`src/rtl/fp_sched_pkg.sv`:
```
// Shared types and constants for the floating-point adder scheduler.
package fp_sched_pkg;

  typedef enum logic [1:0] {
    ST_IDLE  = 2'd0,
    ST_ISSUE = 2'd1,
    ST_WAIT  = 2'd2,
    ST_RESP  = 2'd3
  } sched_state_t;

  localparam int FP_W = 32;
  localparam logic [FP_W-1:0] FP_QNAN = 32'h7FC00000;

endpackage

```
`src/rtl/rr_arbiter.sv`:
```
// Combinational round-robin picker: first set request above last_grant, wrapping.
module rr_arbiter #(
  parameter int NUM_REQ = 4,
  parameter int IW      = (NUM_REQ > 1) ? $clog2(NUM_REQ) : 1
) (
  input  logic [NUM_REQ-1:0] req,
  input  logic [IW-1:0]      last_grant,
  output logic [NUM_REQ-1:0] grant,
  output logic [IW-1:0]      grant_idx
);

  logic              found;
  int unsigned       pos;
  logic [IW-1:0]     pos_idx;

  always_comb begin
    grant     = '0;
    grant_idx = '0;
    found     = 1'b0;
    pos       = 0;
    pos_idx   = '0;
    for (int unsigned k = 1; k <= NUM_REQ; k++) begin
      pos     = (32'(last_grant) + k) % 32'(NUM_REQ);
      pos_idx = IW'(pos);
      if (!found && req[pos_idx]) begin
        found          = 1'b1;
        grant[pos_idx] = 1'b1;
        grant_idx      = pos_idx;
      end
    end
  end

endmodule

```
`src/rtl/fp_add_scheduler.sv`:
```
// Round-robin scheduler sharing one start/done floating-point adder among
// NUM_REQ requesters, with one operation outstanding and a WAIT watchdog.
module fp_add_scheduler
  import fp_sched_pkg::*;
#(
  parameter int NUM_REQ = 4,
  parameter int TIMEOUT = 16
) (
  input  logic                    clk,
  input  logic                    rst,
  input  logic [NUM_REQ-1:0]      req_valid,
  input  logic [32*NUM_REQ-1:0]   req_a,
  input  logic [32*NUM_REQ-1:0]   req_b,
  output logic [NUM_REQ-1:0]      req_ready,
  output logic [NUM_REQ-1:0]      rsp_valid,
  output logic [31:0]             rsp_data,
  output logic                    rsp_err,
  input  logic [NUM_REQ-1:0]      rsp_ready,
  output logic                    fpu_start,
  output logic [31:0]             fpu_a,
  output logic [31:0]             fpu_b,
  input  logic [31:0]             fpu_result,
  input  logic                    fpu_done
);

  localparam int IW = (NUM_REQ > 1) ? $clog2(NUM_REQ) : 1;

  sched_state_t        state;
  logic [IW-1:0]       last_grant;
  logic [IW-1:0]       gnt_idx_q;
  logic [IW-1:0]       arb_idx;
  logic [NUM_REQ-1:0]  arb_grant;
  logic [7:0]          wd_cnt;
  logic [7:0]          wd_next;
  logic [FP_W-1:0]     a_q;
  logic [FP_W-1:0]     b_q;
  logic [FP_W-1:0]     sel_a;
  logic [FP_W-1:0]     sel_b;

  rr_arbiter #(
    .NUM_REQ (NUM_REQ),
    .IW      (IW)
  ) u_arb (
    .req        (req_valid),
    .last_grant (last_grant),
    .grant      (arb_grant),
    .grant_idx  (arb_idx)
  );

  // Grant is offered only while idle and out of reset; it is the accept itself.
  assign req_ready = (state == ST_IDLE && !rst) ? arb_grant : '0;
  assign fpu_a     = a_q;
  assign fpu_b     = b_q;
  assign wd_next   = wd_cnt + 8'd1;

  always_comb begin
    sel_a = '0;
    sel_b = '0;
    for (int unsigned i = 0; i < NUM_REQ; i++) begin
      if (arb_grant[i]) begin
        sel_a = req_a[i*FP_W +: FP_W];
        sel_b = req_b[i*FP_W +: FP_W];
      end
    end
  end

  always_ff @(posedge clk or posedge rst) begin
    if (rst) begin
      state      <= ST_IDLE;
      last_grant <= IW'(NUM_REQ - 1);
      gnt_idx_q  <= '0;
      a_q        <= '0;
      b_q        <= '0;
      rsp_data   <= '0;
      rsp_err    <= 1'b0;
      rsp_valid  <= '0;
      fpu_start  <= 1'b0;
      wd_cnt     <= '0;
    end else begin
      case (state)
        ST_IDLE: begin
          if (|arb_grant) begin
            a_q       <= sel_a;
            b_q       <= sel_b;
            gnt_idx_q <= arb_idx;
            fpu_start <= 1'b1;
            state     <= ST_ISSUE;
          end
        end
        ST_ISSUE: begin
          fpu_start <= 1'b0;
          wd_cnt    <= '0;
          state     <= ST_WAIT;
        end
        ST_WAIT: begin
          wd_cnt <= wd_next;
          // A done arriving on the expiry cycle still wins over the watchdog.
          if (fpu_done) begin
            rsp_data  <= fpu_result;
            rsp_err   <= 1'b0;
            rsp_valid <= NUM_REQ'(1) << gnt_idx_q;
            state     <= ST_RESP;
          end else if (wd_next == 8'(TIMEOUT)) begin
            rsp_data  <= FP_QNAN;
            rsp_err   <= 1'b1;
            rsp_valid <= NUM_REQ'(1) << gnt_idx_q;
            state     <= ST_RESP;
          end
        end
        ST_RESP: begin
          if (rsp_ready[gnt_idx_q]) begin
            last_grant <= gnt_idx_q;
            rsp_valid  <= '0;
            state      <= ST_IDLE;
          end
        end
        default: state <= ST_IDLE;
      endcase
    end
  end

endmodule

```
`config.mk`:
```
export PLATFORM = asap7
export DESIGN_NAME = fp_add_scheduler
export DESIGN_NICKNAME = d
export VERILOG_FILES = /design/src/rtl/fp_sched_pkg.sv /design/src/rtl/rr_arbiter.sv /design/src/rtl/fp_add_scheduler.sv
export SDC_FILE = /design/constraint.sdc
export NUM_CORES = 1
export LEC_CHECK = 0
export ABC_AREA = 1
export BUFFER_PORTS_ARGS = -buffer_cell BUFx2_ASAP7_75t_R
export CAP_MARGIN = 25
export CORE_MARGIN = 0.5
export CORE_UTILIZATION = 45
export CORNER = TC
export CTS_CLUSTER_SIZE = 14
export DETAILED_ROUTE_END_ITERATION = 8
export PLACE_DENSITY_LB_ADDON = 0.3
export REMOVE_ABC_BUFFERS = 1
export SLEW_MARGIN = 20
export SYNTH_ARGS = -nofsm -noshare
export SYNTH_HDL_FRONTEND = slang
export SYNTH_SLANG_ARGS = --single-unit
```
`constraint.sdc`:
```
# times in ps, capacitances in fF
create_clock -name clk -period 983 [get_ports clk]
set_input_delay 147.45 -clock clk [delete_from_list [all_inputs] [get_ports clk]]
set_output_delay 147.45 -clock clk [all_outputs]
set_load 2 [all_outputs]
```
==> summary.md, run 1 <==
| Metric | Value |
|---|---|
| Setup-failing EPs final | `0` |
| Clk slew on worst S/H paths | `around 17 ps` |
| Routability cong. | `0.574` |
| Routed WL | `3770 µm` |
| Share of Yosys cell area claimed by the top area cell type | `0.286` |
| Cts repair resizes | `0` |
| DRT iter0 DRCs | `164` |
| Synth cell count leaders | `INVx1, AOI21x1, NAND2x1` |
| Core Util, Final | `0.571` |
| Ys Warns | `1` |
| CTS Buf Count | `17` |
| Clock root buffer | `BUFx4` |
| Most frequent cell after synthesis | `INVx1` |
| Ys flop type | `DFFASRHQNx1` |
| Worst Path Arrival | `571 ps` |
| Hold path start | `rsp_data[23]$_DFFE_PP0P_` |
| Final hold violations | `0` |
| First-pass GRT wire length | `5930 µm` |
| Clock sinks | `about 120` |
| Status | `completed` |
| Synthesized flop and latch total | `roughly 120` |
| Fmax | `1390 MHz` |
| Worst setup EP type | `primary output` |
| Pre-Repair DR Iteration Count | `4` |
| Grt ovf | `0` |
| Layout Cells excl Fill | `2024` |
| RSZ-0062 raised after global routing | `false` |
| Die area | `380 µm²` |
| Startpoint Class | `flip-flop` |
| MaxCap Viol Count | `0` |
| DR vias/cell | `6.45` |
| Dpl cells | `1993` |
| Final Skew | `6.00 ps` |
| Crit path time final | `718 ps` |
| Starting Density | `0.455` |
| I/O pin count | `405` |
| Worst-Margin Slew | `between 200 and 300 ps` |
| Reg2Reg Launch Point | `last_grant[0]$_DFFE_PP1P_` |
| Clk buf depth | `2` |
| Layout cell share with drive strength beyond 1 | `0.248` |
| Post-Syn Instances | `approximately 1400` |
| Setup crit start | `last_grant[0]$_DFFE_PP1P_` |
| # DRC | `0` |
| Area grow syn2layout | `25.3%` |
| Cts hold-fix bufs | `0` |
| DIE HEIGHT | `19.5 µm` |
| CTS tree | `built` |
| Number of port buffers | `around 400` |
| Vias in the first global route | `about 13000` |
| Dpl ws | `352 ps` |
| PD cells | `between 7000 and 8000 nW/µm²` |
| Sequential area share after synthesis | `0.286` |
| Dpl hpwl | `2710 µm` |
| Die width | `19.5 µm` |
| Cell area after layout | `193 µm²` |
| Vias | `around 13000` |
| Post-Syn Area | `154 µm²` |
| Setup Buffers After CTS | `0` |
| Post-place instance area | `about 190 µm²` |
| Crit Path Max Fanout | `65` |
| Static Leakage | `0.134 µW` |
| Pin count of the biggest net entering global routing | `67` |
| Row count | `68` |
| Crit share post-route | `0.730` |
| Min-Delay Path Class | `flip-flop to flip-flop` |
| Unique masters post-synth | `28` |
| Antenna Nets Post-Route | `0` |
| Hold slack | `56.4 ps` |
| Synth area leader | `DFFASRHQNx1` |
| Async S/R FF share, synth | `1.00` |
| Worst relative slew slack | `0.0831` |
| Data required, critical path | `836 ps` |
| CTS H-tree lvls | `4` |
| Diode count | `0` |
| Area of the core | `338 µm²` |
| Setup Crit Path Kind | `flip-flop to primary output` |
| Clock latency on the worst-skew pair | `~85 ps` |
| Final WS setup | `265 ps` |
| Peak VDD IR | `approximately 4 mV` |
| Final #Nets | `2175` |
| Largest cells by area after synthesis | `DFFASRHQNx1, AOI21x1, NAND2x1` |
| Count of pins over their slew limit | `0` |
| Tot GR Track Use | `0.120` |
| Routed WL per cell | `roughly 1.9 µm` |
| Post-Syn Area per Cell | `0.109 µm²` |
==> critical path, stage by stage, from the launching register on <==
cell         delay, ps
DFFASRHQNx1        121
INVx1               58
NAND2x1             26
AOI21x1             13
NOR2x1              26
OAI21x1             46
NOR3x1              22
NOR2x1              18
BUFx6f              49
NAND2x1             38
AND3x1              32
BUFx2               22
==> registers in the layout, summed over array words and instances, names as in the netlist <==
signal	count
rsp_valid	4
gnt_idx_q	2
state	2
fpu_a	32
last_grant	2
wd_cnt	8
fpu_b	32
rsp_err	1
fpu_start	1
rsp_data	32
==> area by class of cell <==
type / count / area (µm²)
Clock buffer: 18 / 3.54
Clock inverter: 13 / 1.65
Fill cell: 1906 / 145
Inverter: 402 / 17.6
Multi-Input combinational cell: 801 / 85.4
Sequential cell: 116 / 44.0
Tap cell: 136 / 3.97
Tie cell: 116 / 5.07
Timing Repair Buffer: 422 / 31.6
==> path summary, 6_finish.rpt <==
kind,end,slack [ps],cells after the start
min reg2reg,rsp_data[23]$_DFFE_PP0P_,56,1
min in group asynchronous,rsp_data[6]$_DFFE_PP0P_,72,2
min,rsp_data[23]$_DFFE_PP0P_,56,1
max in group asynchronous,last_grant[1]$_DFFE_PP1P_,740,3
max,req_ready[3],265,11
max reg2reg,fpu_a[15]$_DFFE_PP0P_,348,14
==> through the flow <==
stage,total power [µW],setup TNS [ps]
2_1_floorplan,1260,-38421
3_3_place_gp,1350,0
3_5_place_dp,1360,0
4_1_cts,1510,0
5_1_grt,1570,0
6_report,1510,0
==> layout by cell type, fill, tap and decap left out, drive strengths merged <==
cell       Yosys  routed
BUF           87     440
INV          402     413
AOI21        262     262
NAND2        211     211
NOR2         160     160
DFFASRHQN    116     116
TIEHI          1     116
NAND3         66      66
AO22          23      23
OAI21         15      15
AND3          15      15
AO21          12      12
AOI22          9       9
NOR3           7       7
AND2           6       6
OA21           5       5
AO32           4       4
AND4           2       2
CKINVDC        0       2
XNOR2          1       1
AOI211         1       1
OR3            1       1
OR2            1       1
==> logic make-up (layout without fill, tap and decap cells) <==
logic type | after synthesis | count (layout) | share of synthesized area
simple gates | 469 | 469 | 0.302
buf+inv | 489 | 855 | 0.159
flops | 116 | 116 | 0.286
other cells | 1 | 116 | 0.000284
xor+xnor | 1 | 1 | 0.00104
compound gates | 331 | 331 | 0.252
==> per-layer routing <==
metal | GRT usage | vias to the layer above | routed length, µm | part of all wire
M7 | 0 | - | 0 | 0
M6 | 0 | 0 | 0 | 0
M5 | 0.0263 | 2 | 143 | 0.038
M4 | 0.0359 | 241 | 485 | 0.13
M3 | 0.253 | 980 | 1850 | 0.49
M2 | 0.269 | 6810 | 1290 | 0.34
M1 | - | 5028 | - | -
==> power breakdown <==
part | internal (µW) | total [µW] | leakage (µW) | switching [µW]
clock network | 81.4 | 150 | 0.00676 | 68.5
registers | 229 | 258 | 0.0194 | 29.3
logic | 395 | 1100 | 0.108 | 705
Power figures use the tool's default switching activity.
==> run 2, diff against run 1 <==
--- a/config.mk
+++ b/config.mk
@@ -5,11 +5,11 @@
 export SDC_FILE = /design/constraint.sdc
 export NUM_CORES = 1
 export LEC_CHECK = 0
-export ABC_AREA = 1
+export ABC_AREA = 0
 export BUFFER_PORTS_ARGS = -buffer_cell BUFx2_ASAP7_75t_R
 export CAP_MARGIN = 25
 export CORE_MARGIN = 0.5
-export CORE_UTILIZATION = 45
+export CORE_UTILIZATION = 44
 export CORNER = TC
 export CTS_CLUSTER_SIZE = 14
 export DETAILED_ROUTE_END_ITERATION = 8
==> constraint.sdc (replaced) <==
# times in ps, capacitances in fF
create_clock -name clk -period 590 [get_ports clk]
set_input_delay 88.5 -clock clk [delete_from_list [all_inputs] [get_ports clk]]
set_output_delay 88.5 -clock clk [all_outputs]
set_load 2 [all_outputs]
==> summary.md, run 2 <==
| Metric | Value |
|---|---|
| Status | `completed` |
| Die width | `16.4 µm (-16%)` |
| Dpl hpwl | `2220 µm (-18%)` |
| Static Leakage | `0.100 µW (-25%)` |
| Setup Buffers After CTS | `0 (unchanged)` |
| Count of pins over their slew limit | `0 (unchanged)` |
| Slowest library cell on the worst path | `DFFASRHQNx1` |
| Final hold violations | `0 (unchanged)` |
| Row count | `56 (-18%)` |
| Most frequent cell after synthesis | `INVx1` |
| Grt ovf | `0 (unchanged)` |
| Async S/R FF share, synth | `1.00 (unchanged)` |
| Post-Syn Area | `105 µm² (-32%)` |
| MaxCap Viol Count | `0 (unchanged)` |
| DIE HEIGHT | `16.4 µm (-16%)` |
| Vias | `8935 (-32%)` |
| Post-synthesis adder-cell area fraction | `0 (unchanged)` |
| M4 Use GR | `0.0742 (+0.0383)` |
| Pre-Repair DR Iteration Count | `4 (unchanged)` |
| Cts repair resizes | `0 (unchanged)` |
| Layout cell share with drive strength beyond 1 | `0.616 (+0.368)` |
| Crit path time final | `488 ps` |
| Min-Delay Path Class | `input port to flip-flop` |
| DR vias/cell | `6.84 (+6.0%)` |
| Final Skew | `6.09 ps (+0.0941 ps)` |
| Startpoint Class | `flip-flop` |
| Routability cong. | `0.622 (+8.3%)` |
| Unique masters post-synth | `32 (+14%)` |
| Data required, critical path | `501 ps (-334 ps)` |
| Share of Yosys cell area claimed by the top area cell type | `0.420 (+0.135)` |
| Most frequent cells in the layout | `BUFx2, INVx1, DFFASRHQNx1, TIEHIx1` |
| RSZ-0062 raised after global routing | `false` |
| M2 GRT Util | `0.249 (-0.0196)` |
| Fmax | `2050 MHz` |
| Commonest non-fill, non-tap cell in the layout | `BUFx2` |
| Routed WL | `2860 µm (-24%)` |
| Ys flop type | `DFFASRHQNx1` |
| Crit path cell chain | `INVx3, AO21x1, AOI221x1, BUFx3, AND2x2, BUFx2` |
| First-pass GRT wire length | `4260 µm (-28%)` |
| Crit Path Max Fanout | `46 (-29%)` |
| Peak VDD IR | `3.72 mV (-9.5%)` |
| Final #Nets | `1480 (-32%)` |
| Setup Crit Path Kind | `flip-flop to primary output` |
| Pin count of the biggest net entering global routing | `63 (-6.0%)` |
| Clk slew on worst S/H paths | `17 ps (about the same)` |
| Compound-gate portion of the synthesized area | `0.324 (+0.0719)` |
| Cts hold-fix bufs | `0 (unchanged)` |
| Sequential area share after synthesis | `0.420 (+0.135)` |
| Die area | `270 µm² (-29%)` |
| M3 Use GR | `0.249 (-0.00406)` |
| PD cells | `10600 nW/µm² (+36%)` |
| Total power | `1520 µW (+1.0%)` |
| Area of the core | `232 µm² (-31%)` |
| Starting Density | `0.451 (-0.00417)` |
| Synthesized flop and latch total | `116 (unchanged)` |
| Clk buf depth | `2 (unchanged)` |
| Synth cell count leaders | `INVx1, DFFASRHQNx1, AND2x2, OR2x2` |
| # DRC | `0 (unchanged)` |
| Setup-failing EPs final | `0 (unchanged)` |
| Post-Syn Area per Cell | `0.152 µm² (+39%)` |
| Vias in the first global route | `8602 (-33%)` |
| Ys Warns | `1 (unchanged)` |
| Post-route setup TNS | `0 ps (unchanged)` |
| Clock latency on the worst-skew pair | `85 ps (about the same)` |
| Area grow syn2layout | `37.4%` |
| CTS tree | `built` |
| Slowest stage delay, CP | `91 ps (-29 ps)` |
| Worst setup EP type | `primary output` |
| Tot GR Track Use | `0.126 (+0.00614)` |
| CTS Buf Count | `17 (unchanged)` |
| Gr busiest metal | `M2` |
| Antenna Nets Post-Route | `0 (unchanged)` |
| Clock root buffer | `BUFx4` |
| Number of port buffers | `404 (unchanged)` |
| Synth area leader | `DFFASRHQNx1` |
| Fillers | `1222 (-36%)` |
| Worst-Margin Slew | `217 ps (-76.4 ps)` |
| Crit share post-route | `0.827` |
| Xor and xnor area share after synthesis | `0.00153 (+0.000491)` |
| Worst Path Arrival | `399 ps (-171 ps)` |
| Largest cells by area after synthesis | `DFFASRHQNx1, OA31x2, AO222x2` |
| Routed WL per cell | `2.19 µm (+18%)` |
| Clock sinks | `116 (unchanged)` |
| Largest family of logic cells by synthesized area | `compound AO/OA/AOI/OAI gates` |
| CTS H-tree lvls | `4 (unchanged)` |
| Simple-gate share of the synthesized area | `0.150 (-0.151)` |
| Post-Syn Instances | `690 (-51%)` |
| DRT iter0 DRCs | `226 (+38%)` |
| Worst relative slew slack | `0.322 (+0.239)` |
| Diode count | `0 (unchanged)` |
| I/O pin count | `405 (unchanged)` |
| R2R Setup Slk | `177 ps (-170 ps)` |
==> run 2: cell count changes in the layout (fill, tap and decap cells not counted), sizes merged, moves of 64 or more <==
| cell | before | now |
|---|---|---|
| AOI21 | 262 | 3 |
| NOR2 | 160 | 4 |
| NAND3 | 66 | 0 |
| AND2 | 6 | 71 |
| NAND2 | 211 | 8 |
| INV | 413 | 145 |
| OR2 | 1 | 71 |
| AO222 | 0 | 64 |
| OA31 | 0 | 64 |
==> run 2: where the power goes <==
part | total (µW) | switching [µW] | internal [µW]
Clock | 250 | 113 | 138
Sequential | 458 | 56.1 | 402
Combinational | 815 | 379 | 435
Total | 1520 | 548 | 975
==> run 2: final timing paths <==
kind                                      startpoint                  endpoint  depth (start not counted)
setup / recovery           last_grant[1]$_DFFE_PP1P_              req_ready[2]                          6
hold / removal                        fpu_result[22]  rsp_data[22]$_DFFE_PP0P_                          3
setup reg to reg           last_grant[1]$_DFFE_PP1P_     fpu_b[17]$_DFFE_PP0P_                          6
hold reg to reg                  rsp_err$_DFFE_PP0P_       rsp_err$_DFFE_PP0P_                          1
max in group asynchronous                        rst     fpu_b[19]$_DFFE_PP0P_                          3
min in group asynchronous                        rst  gnt_idx_q[1]$_DFFE_PP0P_                          2
==> run 2: cells by family after synthesis <==
family                    Yosys count
DFF                               116
buffers and inverters             191
other                               1
AOI/OAI and AO/OA                 203
xor gates and xnor gates            1
and+or+nand+nor                   178
==> run 2: final cells by class <==
class	instances	area, µm²	share of cell area
inverter	133	5.89	0.0410
tie	116	5.07	0.0353
timing repair buffer	415	30.6	0.213
sequential	116	44.0	0.306
tap	112	3.27	0.0227
clock inverter	13	1.44	0.0100
multi-input combinational	382	49.8	0.346
clock buffer	19	3.62	0.0252
==> run 2: per-layer routing <==
metal | vias up | wire (µm)
M7 | - | 0
M6 | 0 | 0
M5 | 2 | 187
M4 | 216 | 447
M3 | 732 | 1340
M2 | 4668 | 887
M1 | 3317 | -
==> run 2: critical path: cells and delay by family (launching register included) <==
kind,cells,cell delay [ps]
simple gates,1,48
flops,1,91
buf+inv,3,100
compound gates,2,46
==> run 2: per-stage QoR <==
| step | setup slack (ps) | instance area, µm² | instances | hold slack (ps) | util |
|---|---|---|---|---|---|
| floorplan | 47.4 | 105 | 747 | 56.8 | - |
| global placement | 182 | 138 | 1272 | 59.0 | 0.597 |
| detailed placement | 176 | 139 | 1274 | 59.1 | 0.598 |
| CTS | 107 | 144 | 1306 | 21.9 | 0.620 |
| global route | 90.8 | 144 | 1306 | 19.4 | 0.620 |
| finish | 102 | 144 | 1306 | 23.6 | 0.620 |
==> run 3, diff against run 2 <==
==> constraint.sdc (replaced) <==
# times in ps, capacitances in fF
create_clock -name clk -period 400 [get_ports clk]
set_input_delay 60 -clock clk [delete_from_list [all_inputs] [get_ports clk]]
set_output_delay 60 -clock clk [all_outputs]
set_load 2 [all_outputs]
==> summary.md, run 3 (synthesis gave the netlist of run 2 again) <==
| Metric | Value |
|---|---|
| Cts repair resizes | `0 (unchanged)` |
| DR vias/cell | `6.85 (+0.11%)` |
| Worst Path Arrival | `327 ps (-73 ps)` |
| CTS tree | `built` |
| Clk slew on worst S/H paths | `15 ps (-2 ps)` |
| Vias in the first global route | `8977 (+4.4%)` |
| DIE HEIGHT | `16.4 µm (unchanged)` |
| Diode count | `0 (unchanged)` |
| Commonest non-fill, non-tap cell in the layout | `BUFx2` |
| MaxCap Viol Count | `0 (unchanged)` |
| Grt ovf | `0 (unchanged)` |
| Crit path time final | `387 ps` |
| Number of port buffers | `404 (unchanged)` |
| Crit Path Max Fanout | `24 (-48%)` |
| Routed WL | `2930 µm (+2.4%)` |
| Vias | `9191 (+2.9%)` |
| Post-place instance area | `139 µm² (+0.34%)` |
| Startpoint Class | `flip-flop` |
| Routed WL per cell | `2.18 µm (-0.37%)` |
| CTS Buf Count | `17 (unchanged)` |
| Min-Delay Path Class | `input port to flip-flop` |
| Setup-failing EPs final | `0 (unchanged)` |
| Starting Density | `0.451 (unchanged)` |
| Worst-Margin Slew | `179 ps (-38.4 ps)` |
| Cell area after layout | `147 µm² (+2.2%)` |
| # DRC | `0 (unchanged)` |
| Footprint of the multi-input gates | `49.8 µm² (unchanged)` |
| Tot GR Track Use | `0.131 (+0.00436)` |
| Layout cell share with drive strength beyond 1 | `0.628 (+0.0112)` |
| Clock sinks | `116 (unchanged)` |
| RSZ-0062 raised after global routing | `false` |
| Die width | `16.4 µm (unchanged)` |
| Data required, critical path | `340 ps (-161 ps)` |
| Static Leakage | `0.105 µW (+4.1%)` |
| DRT iter0 DRCs | `172 (-24%)` |
| Area grow syn2layout | `40.5%` |
| Antenna Nets Post-Route | `0 (unchanged)` |
| First-pass GRT wire length | `4400 µm (+3.4%)` |
| Crit share post-route | `0.966` |
| Worst setup EP type | `primary output` |
| CTS H-tree lvls | `4 (unchanged)` |
| Fillers | `1194 (-2.3%)` |
| Status | `completed` |
| Routability cong. | `0.622 (about the same)` |
| Peak VDD IR | `5.36 mV (+44%)` |
| PD cells | `15500 nW/µm² (+46%)` |
| Final hold violations | `0 (unchanged)` |
| Die area | `270 µm² (unchanged)` |
| Layout Cells excl Fill | `1342 (+2.8%)` |
| Dpl hpwl | `2190 µm (-1.2%)` |
| Final #Nets | `1518 (+2.6%)` |
| Row count | `56 (unchanged)` |
| Fmax | `2590 MHz` |
| Most frequent cells in the layout | `BUFx2, INVx1, DFFASRHQNx1, TIEHIx1` |
| FF+latch area | `44.0 µm² (unchanged)` |
| Dpl cells | `1276 (+0.16%)` |
| Pin count of the biggest net entering global routing | `68 (+7.9%)` |
| Clock root buffer | `BUFx4` |
| Setup Crit Path Kind | `flip-flop to primary output` |
| Count of pins over their slew limit | `0 (unchanged)` |
| Worst relative slew slack | `0.442 (+0.120)` |
| Clock latency on the worst-skew pair | `86 ps (+2 ps)` |
| Pre-Repair DR Iteration Count | `4 (unchanged)` |
| I/O pin count | `405 (unchanged)` |
| Clk buf depth | `2 (unchanged)` |
| Final Skew | `8.90 ps (+2.81 ps)` |
| Area of the core | `232 µm² (unchanged)` |
==> run 3: cell types whose count changed in the layout (fill, tap and decap cells not counted), sizes merged <==
cell	before	now
INV	145	139
CKINVDC	1	0
BUF	434	477
==> run 3: worst max-delay path, cell delays in order, from the launching register on <==
cell         delay [ps]
DFFASRHQNx1          60
BUFx6f               26
AO21x1               24
AOI21x1              12
OA21x2               59
AND2x2               32
BUFx2                21
==> run 3: what timing repair did <==
action                                  4_1_cts  5_1_grt
endpoints found under the setup margin        2        0
setup buffers                                 4        0
hold buffers                                 31        1
hold endpoints to repair                     31        1
==> run 3: layout make-up <==
cell class,instances,area share
inverters,133,0.0401
flip-flops and latches,116,0.299
repair buffers,453,0.231
well taps,112,0.0222
clock inverters,6,0.00337
tie cells,116,0.0345
multi-input cells,382,0.339
clock buffers,24,0.0307
==> run 3: final timing paths <==
check	startpoint	endpoint	slack, ps	cells past startpoint
worst max-delay path	last_grant[0]$_DFFE_PP1P_	req_ready[1]	13	6
worst min-delay path	fpu_result[30]	rsp_data[30]$_DFFE_PP0P_	8	4
worst max register to register	state[1]$_DFFE_PP0P_	rsp_valid[1]$_DFFE_PP0P_	64	6
worst min register to register	rsp_err$_DFFE_PP0P_	rsp_err$_DFFE_PP0P_	59	1
max in group asynchronous	rst	rsp_data[10]$_DFFE_PP0P_	269	3
min in group asynchronous	rst	fpu_b[28]$_DFFE_PP0P_	17	2
==> run 3: stage by stage <==
stage | total power, µW | setup TNS (ps) | hold slack [ps] | util | setup slack (ps)
global route | 2360 | 0 | 4.41 | 0.634 | 0.784
global placement | 1870 | 0 | 58.7 | 0.600 | 68.0
finish | 2280 | 0 | 8.31 | 0.634 | 13.4
detailed placement | 1890 | 0 | 59.0 | 0.600 | 62.7
CTS | 2280 | 0 | 0.0478 | 0.633 | 16.6
floorplan | 1560 | -7651 | 56.8 | - | -114
==> run 3: power breakdown <==
part / switching, µW / internal [µW] / leakage [µW] / total, µW
logic: 571 / 657 / 0.0766 / 1230
clock network: 146 / 236 / 0.00720 / 382
registers: 76.1 / 593 / 0.0207 / 670
total: 793 / 1490 / 0.105 / 2280
==> run 3: layer usage <==
metal / share of wire / track usage / routed length [µm]
M5: 0.070 / 0.0549 / 205
M4: 0.16 / 0.0764 / 475
M2: 0.30 / 0.259 / 887
M7: 0 / 0 / 0
M6: 0 / 0 / 0
M3: 0.46 / 0.256 / 1360
